==> config.mk <==
export PLATFORM = ihp-sg13g2
export DESIGN_NAME = fifo
export DESIGN_NICKNAME = d
export VERILOG_FILES = /design/src/rtl/fifo_pkg.sv /design/src/rtl/fifo_mem.sv /design/src/rtl/fifo.sv
export SDC_FILE = /design/constraint.sdc
export NUM_CORES = 1
export LEC_CHECK = 0
export CAP_MARGIN = 20
export CORE_MARGIN = 24
export CORE_UTILIZATION = 55
export CTS_CLUSTER_DIAMETER = 50
export CTS_CLUSTER_SIZE = 5
export DETAILED_ROUTE_END_ITERATION = 6
export DONT_BUFFER_PORTS = 1
export PLACE_DENSITY = 0.79
export SLEW_MARGIN = 20
export SYNTH_ARGS = -nofsm -noshare
export SYNTH_HDL_FRONTEND = slang
export SYNTH_SLANG_ARGS = --single-unit
==> constraint.sdc <==
create_clock -name clk -period 1.3 [get_ports clk]
set_input_delay 0.26 -clock clk [delete_from_list [all_inputs] [get_ports clk]]
set_output_delay 0.26 -clock clk [all_outputs]
set_load 0.05 [all_outputs]
==> src/rtl/fifo_pkg.sv <==
// -----------------------------------------------------------------------------
// fifo_pkg
// Shared constants and types for the synchronous byte FIFO.
//   FIFO_DATA_WIDTH : default word width in bits
//   FIFO_DEPTH      : default number of entries (power of two)
//   FIFO_ADDR_WIDTH : default pointer width, log2(FIFO_DEPTH)
//   fifo_data_t     : one stored word
//   fifo_ptr_t      : one read/write pointer
// -----------------------------------------------------------------------------
package fifo_pkg;

  localparam int FIFO_DATA_WIDTH = 8;
  localparam int FIFO_DEPTH      = 16;
  localparam int FIFO_ADDR_WIDTH = 4;

  typedef logic [FIFO_DATA_WIDTH-1:0] fifo_data_t;
  typedef logic [FIFO_ADDR_WIDTH-1:0] fifo_ptr_t;

endpackage : fifo_pkg

==> src/rtl/fifo_mem.sv <==
// -----------------------------------------------------------------------------
// fifo_mem
// Simple dual-port register array for the FIFO: one synchronous write port
// and one synchronous read port whose registered output is the FIFO read data.
// The array itself is never reset; only the read-data register is.
// Ports:
//   clk_i   : clock, rising edge
//   rst_i   : synchronous active-high reset, clears the read-data register
//   we_i    : write strobe (already qualified by the caller)
//   waddr_i : write address
//   wdata_i : write data
//   re_i    : read strobe (already qualified by the caller)
//   raddr_i : read address
//   rdata_o : registered read data, holds when re_i is low
// -----------------------------------------------------------------------------
module fifo_mem
  import fifo_pkg::*;
#(
  parameter int DATA_WIDTH = FIFO_DATA_WIDTH,
  parameter int DEPTH      = FIFO_DEPTH,
  parameter int ADDR_WIDTH = FIFO_ADDR_WIDTH
) (
  input  logic                  clk_i,
  input  logic                  rst_i,
  input  logic                  we_i,
  input  logic [ADDR_WIDTH-1:0] waddr_i,
  input  logic [DATA_WIDTH-1:0] wdata_i,
  input  logic                  re_i,
  input  logic [ADDR_WIDTH-1:0] raddr_i,
  output logic [DATA_WIDTH-1:0] rdata_o
);

  logic [DATA_WIDTH-1:0] mem_q [DEPTH];
  logic [DATA_WIDTH-1:0] rdata_q;
  logic [DATA_WIDTH-1:0] rdata_d;

  // Storage: written only on an accepted write, contents survive reset.
  always_ff @(posedge clk_i) begin
    if (we_i) begin
      mem_q[waddr_i] <= wdata_i;
    end
  end

  // Read data only moves on an accepted read; otherwise the last word is held.
  always_comb begin
    rdata_d = rdata_q;
    if (re_i) begin
      rdata_d = mem_q[raddr_i];
    end
  end

  // Read-data register: reset wins over a read in the same cycle.
  always_ff @(posedge clk_i) begin
    if (rst_i) begin
      rdata_q <= '0;
    end else begin
      rdata_q <= rdata_d;
    end
  end

  assign rdata_o = rdata_q;

endmodule : fifo_mem

==> src/rtl/fifo.sv <==
// -----------------------------------------------------------------------------
// fifo
// Synchronous single-clock FIFO (default 16 x 8) with registered read data and
// combinational full/empty status derived from the occupancy count. Writes to
// a full FIFO and reads from an empty FIFO are dropped without side effects.
//
// Optional feature macro: FIFO_ERR_FLAGS_EN
//   When defined, adds sticky 'overflow' / 'underflow' outputs that record a
//   dropped write / dropped read respectively; both clear only on reset.
//
// Ports:
//   d         : write data
//   we        : write enable
//   re        : read enable
//   clk       : clock, all state updates on the rising edge
//   rst       : synchronous active-high reset (priority over we/re)
//   empty     : FIFO holds 0 entries
//   full      : FIFO holds DEPTH entries
//   out       : registered read data, updated on the edge a read is accepted
//   overflow  : (FIFO_ERR_FLAGS_EN only) sticky dropped-write flag
//   underflow : (FIFO_ERR_FLAGS_EN only) sticky dropped-read flag
// -----------------------------------------------------------------------------
module fifo
  import fifo_pkg::*;
#(
  parameter int DATA_WIDTH = FIFO_DATA_WIDTH,
  parameter int DEPTH      = FIFO_DEPTH,
  parameter int ADDR_WIDTH = FIFO_ADDR_WIDTH
) (
  input  logic [DATA_WIDTH-1:0] d,
  input  logic                  we,
  input  logic                  re,
  input  logic                  clk,
  input  logic                  rst,
  output logic                  empty,
  output logic                  full,
  output logic [DATA_WIDTH-1:0] out
`ifdef FIFO_ERR_FLAGS_EN
  ,
  output logic                  overflow,
  output logic                  underflow
`endif
);

  // Count needs one extra bit so that "DEPTH entries" is distinguishable
  // from "0 entries" while the pointers themselves alias.
  localparam logic [ADDR_WIDTH:0] FULL_CNT = (ADDR_WIDTH+1)'(DEPTH);

  logic [ADDR_WIDTH-1:0] wptr_q, wptr_d;
  logic [ADDR_WIDTH-1:0] rptr_q, rptr_d;
  logic [ADDR_WIDTH:0]   count_q, count_d;

  logic wr_ok;
  logic rd_ok;

  // Status comes straight from the registered count.
  assign empty = (count_q == '0);
  assign full  = (count_q == FULL_CNT);

  // Both accept decisions look at the pre-edge status, so a full FIFO with
  // we=re=1 only reads and an empty FIFO with we=re=1 only writes.
  assign wr_ok = we && !full;
  assign rd_ok = re && !empty;

  always_comb begin
    wptr_d  = wptr_q;
    rptr_d  = rptr_q;
    count_d = count_q;
    // Pointers wrap through natural ADDR_WIDTH overflow.
    if (wr_ok) begin
      wptr_d = wptr_q + 1'b1;
    end
    if (rd_ok) begin
      rptr_d = rptr_q + 1'b1;
    end
    if (wr_ok && !rd_ok) begin
      count_d = count_q + 1'b1;
    end else if (rd_ok && !wr_ok) begin
      count_d = count_q - 1'b1;
    end
  end

  always_ff @(posedge clk) begin
    if (rst) begin
      wptr_q  <= '0;
      rptr_q  <= '0;
      count_q <= '0;
    end else begin
      wptr_q  <= wptr_d;
      rptr_q  <= rptr_d;
      count_q <= count_d;
    end
  end

  // The memory sees reset-qualified strobes so nothing is stored or read
  // on a reset edge; read data itself is cleared inside the memory.
  fifo_mem #(
    .DATA_WIDTH (DATA_WIDTH),
    .DEPTH      (DEPTH),
    .ADDR_WIDTH (ADDR_WIDTH)
  ) u_mem (
    .clk_i   (clk),
    .rst_i   (rst),
    .we_i    (wr_ok && !rst),
    .waddr_i (wptr_q),
    .wdata_i (d),
    .re_i    (rd_ok && !rst),
    .raddr_i (rptr_q),
    .rdata_o (out)
  );

`ifdef FIFO_ERR_FLAGS_EN
  logic overflow_q, overflow_d;
  logic underflow_q, underflow_d;

  // Sticky: once a dropped access is seen the flag stays up until reset.
  always_comb begin
    overflow_d  = overflow_q  || (we && full);
    underflow_d = underflow_q || (re && empty);
  end

  always_ff @(posedge clk) begin
    if (rst) begin
      overflow_q  <= 1'b0;
      underflow_q <= 1'b0;
    end else begin
      overflow_q  <= overflow_d;
      underflow_q <= underflow_d;
    end
  end

  assign overflow  = overflow_q;
  assign underflow = underflow_q;
`endif

endmodule : fifo

==> impl_metrics.env <==
export IMPL_busiest_layer="Metal2"
export IMPL_relSlewSlack_pct=89.0
export IMPL_gp_congestion=0.462
export IMPL_finalWirelength_mm=21.8
export IMPL_viasPerCell=6.01
export IMPL_wl_metal2_mm=11.5
export IMPL_metal4_usage_pct=0.310
export IMPL_hold_path_class="in2reg"
export IMPL_arrival_ns=1.08
export IMPL_hold_end="u_mem.mem_q[11][2]"
export IMPL_netlist_area_sq_um=12800
export IMPL_first_pass_iters=4
export IMPL_cts_buffer_depth=3
export IMPL_postLayoutCoreUtil_pct=70.1
export IMPL_grt_usage_pct=7.29
export IMPL_avgSynthCellArea_sq_um=26.1
export IMPL_min_period_over_period_pct=103
export IMPL_hold_viol_final=0
export IMPL_whs_ns=0.0203
export IMPL_clock_latency_ns=0.37
export IMPL_p_leak_nw=547
export IMPL_dpl_cell_area_sq_um=13900
export IMPL_drc=0
export IMPL_startpoint_type="register"
export IMPL_holdPathStages=1
export IMPL_num_rows=39
export IMPL_cp_end_kind="primary output"
export IMPL_antenna_found_initial=0
export IMPL_rsz0062_at_grt="yes"
export IMPL_crit_buf_inv=2
export IMPL_htreeDepth=5
export IMPL_grt_pass1_vias=4514
export IMPL_worst_pin_slew_ns=0.275
export IMPL_grt_pass1_wl_mm=32.5
export IMPL_power_total_w=0.0137
export IMPL_r2r_cells=7
export IMPL_metal4WireLength_microns=569
export IMPL_max_freq_mhz=745
export IMPL_grt_util_metal3_pct=11.9
export IMPL_min_period_ns=1.34
export IMPL_cts_made_buffers=49
export IMPL_ys_seq_area_share_pct=56.9
export IMPL_finalSetupViolCount=2
export IMPL_drv_fanout=1
export IMPL_fill_cells=908
export IMPL_synth_ff_type="dfrbpq_1"
export IMPL_post_dp_hpwl_mm=14.9
export IMPL_die_y_microns=201
export IMPL_cpMostUsedCell="buf_8"
export IMPL_root_buffer="buf_8"
export IMPL_violations="max-fanout violations, negative setup slack"
export IMPL_synth_seq_cells=149
export IMPL_status="finished with violations"
export IMPL_synthCells=491
export IMPL_taps=0
export IMPL_cp_cell_sequence="or4_1, buf_8, nor2_2, buf_8"
export IMPL_worst_path_largest_cell_delay_ns=0.26
export IMPL_ys_warn_count=1
export IMPL_ant_nets=0
export IMPL_cts_tree="built"
export IMPL_ys_types=30
export IMPL_path_clk_slew_ns=0.03
export IMPL_worst_slack_ns=-0.0414
export IMPL_slowest_stage="or4_1"
export IMPL_io_buffers=0
export IMPL_cp_required_ns=1.04
export IMPL_grt_util_metal2_pct=17.6
export IMPL_cp_max_fo=4
export IMPL_ios=22
export IMPL_grt_ovfl_total=0
export IMPL_core_sq_um=22500
export IMPL_diodes=0
export IMPL_dieArea_sq_um=40300
export IMPL_drive_above_1_share_pct=14.2
export IMPL_areaGrowthSynthToFinish_pct=22.8
export IMPL_vias=4260
export IMPL_maxCapViolCount=0
export IMPL_clock_sinks=149
export IMPL_min_from="d[2]"
export IMPL_rrSetupSlack_ns=0.01
export IMPL_skew_ns=0.00633
export IMPL_routed_wl_metal3_mm=9.75
export IMPL_ir_drop_uv=11700
export IMPL_start_util_pct=57.0
export IMPL_wl_per_cell_microns=30.8
export IMPL_crit_family="simple AND/OR/NAND/NOR gates"
export IMPL_r2r_end="u_mem.mem_q[3][5]"
export IMPL_drtIter0Drc=248
export IMPL_final_nets=712
export IMPL_fin_area_sq_um=15800
export IMPL_reg2reg_from="count_q[3]"
export IMPL_worst_setup_path_type="reg2out"
export IMPL_finalMaxSlewViolations=0
export IMPL_fp_dieW_microns=201
export IMPL_power_density_nw_per_um2=868
export IMPL_grt_max_degree=21
[cells in the final DEF, fill, tap and decap left out, types with 2 or more instances in the layout]
master and n:
xnor2_1 5, a21oi_2 2, dlygate4sd3_1 3, nor4_2 2
buf_1 32, inv_1 14, nand4_1 4, buf_16 16
nor2b_1 3, mux4_1 40, nand3_1 10, dfrbpq_1 145
nand2_2 3, buf_4 9, or4_1 2, xor2_1 5
mux2_1 131, nor3_1 2, nor2_2 6, a21oi_1 9
nor2_1 18, buf_2 11, buf_8 46, nand2_1 18
tiehi 149, dfrbpq_2 4, o21ai_1 4, nand2b_1 8
[logic make-up (layout without fill, tap and decap cells)]
| kind of cell | after synthesis | after routing | share of synthesized area (%) |
|---|---|---|---|
| AO/OA/AOI/OAI | 16 | 16 | 1.20 |
| XOR/XNOR | 10 | 10 | 1.13 |
| other | 1 | 149 | 0.0566 |
| flip-flops | 149 | 149 | 56.9 |
| buffers and inverters | 61 | 131 | 4.69 |
| AND/OR/NAND/NOR | 83 | 83 | 5.64 |
| multiplexers | 171 | 171 | 30.4 |
[cell usage after synthesis, types with 5 or more instances]
library cell / number / area share (%)
a21oi_1: 10 / 0.71
buf_1: 32 / 1.8
buf_2: 11 / 0.78
buf_4: 11 / 1.2
dfrbpq_1: 149 / 57
mux2_1: 131 / 19
mux4_1: 40 / 12
nand2_1: 21 / 1.2
nand2b_1: 9 / 0.64
nand3_1: 10 / 0.71
nor2_1: 24 / 1.4
xnor2_1: 5 / 0.57
xor2_1: 5 / 0.57
[registers in the layout, indices dropped and copies added (netlist names)]
register / flops
rptr_q: 4
count_q: 5
u_mem.mem_q: 128
u_mem.rdata_o: 8
wptr_q: 4
[routing by layer]
layer | up-vias | part of all wire (%)
Metal5 | - | 0
Metal4 | 0 | 2.6
Metal3 | 79 | 45
Metal2 | 1974 | 53
Metal1 | 2207 | -
[through the flow]
stage	TNS, ns	instances	setup slack, ns
after floorplan	0	639	0.0919
after global placement	0	632	0.0422
after detailed placement	-0.0151	632	-0.0100
after CTS	-0.0327	696	-0.0178
after global routing	-0.742	709	-0.0896
final	-0.0816	709	-0.0414
[how the worst max path moves through the flow]
stage               slack (ns)                 end  depth (start not counted)        from
finish                   -0.04               empty                          4  count_q[3]
CTS                      -0.02               empty                          4  count_q[2]
global placement          0.04  u_mem.mem_q[11][6]                          5  count_q[0]
floorplan                 0.09   u_mem.mem_q[3][0]                          8  count_q[0]
detailed placement       -0.01  u_mem.mem_q[11][1]                          5  count_q[0]
global route             -0.09                full                          4  count_q[3]
[worst register-to-register path: cells and delay by family, from the launching register on]
| kind | cells | stage delay [ns] |
|---|---|---|
| AND/OR/NAND/NOR | 3 | 0.44 |
| multiplexers | 1 | 0.19 |
| buffers and inverters | 2 | 0.22 |
| AO/OA/AOI/OAI | 1 | 0.13 |
| flip-flops | 1 | 0.19 |
[report_power, final]
group	total, W	switching [W]	internal [W]
registers	0.00703	0.000256	0.00677
clock network	0.00526	0.00159	0.00367
logic	0.00138	0.000538	0.000847
[area by class of cell]
| cell class | count | area (sq um) | area share [%] |
|---|---|---|---|
| Multi-Input combinational cell | 280 | 4980 | 31.6 |
| Clock buffer | 49 | 1500 | 9.54 |
| Sequential cell | 149 | 7310 | 46.3 |
| Clock inverter | 11 | 59.9 | 0.380 |
| Tie cell | 149 | 1080 | 6.86 |
| Inverter | 3 | 16.3 | 0.104 |
| Timing Repair Buffer | 68 | 818 | 5.19 |
[repair_timing]
item | CTS | global route
pin swaps | 1 | 2
endpoints found under the hold margin | 20 | 4
setup buffers | 3 | 8
cloned | 0 | 0
resized for setup | 13 | 15
hold buffers | 1 | 2
endpoints found under the setup margin | 7 | 60
(Power assumes the default switching activity.)
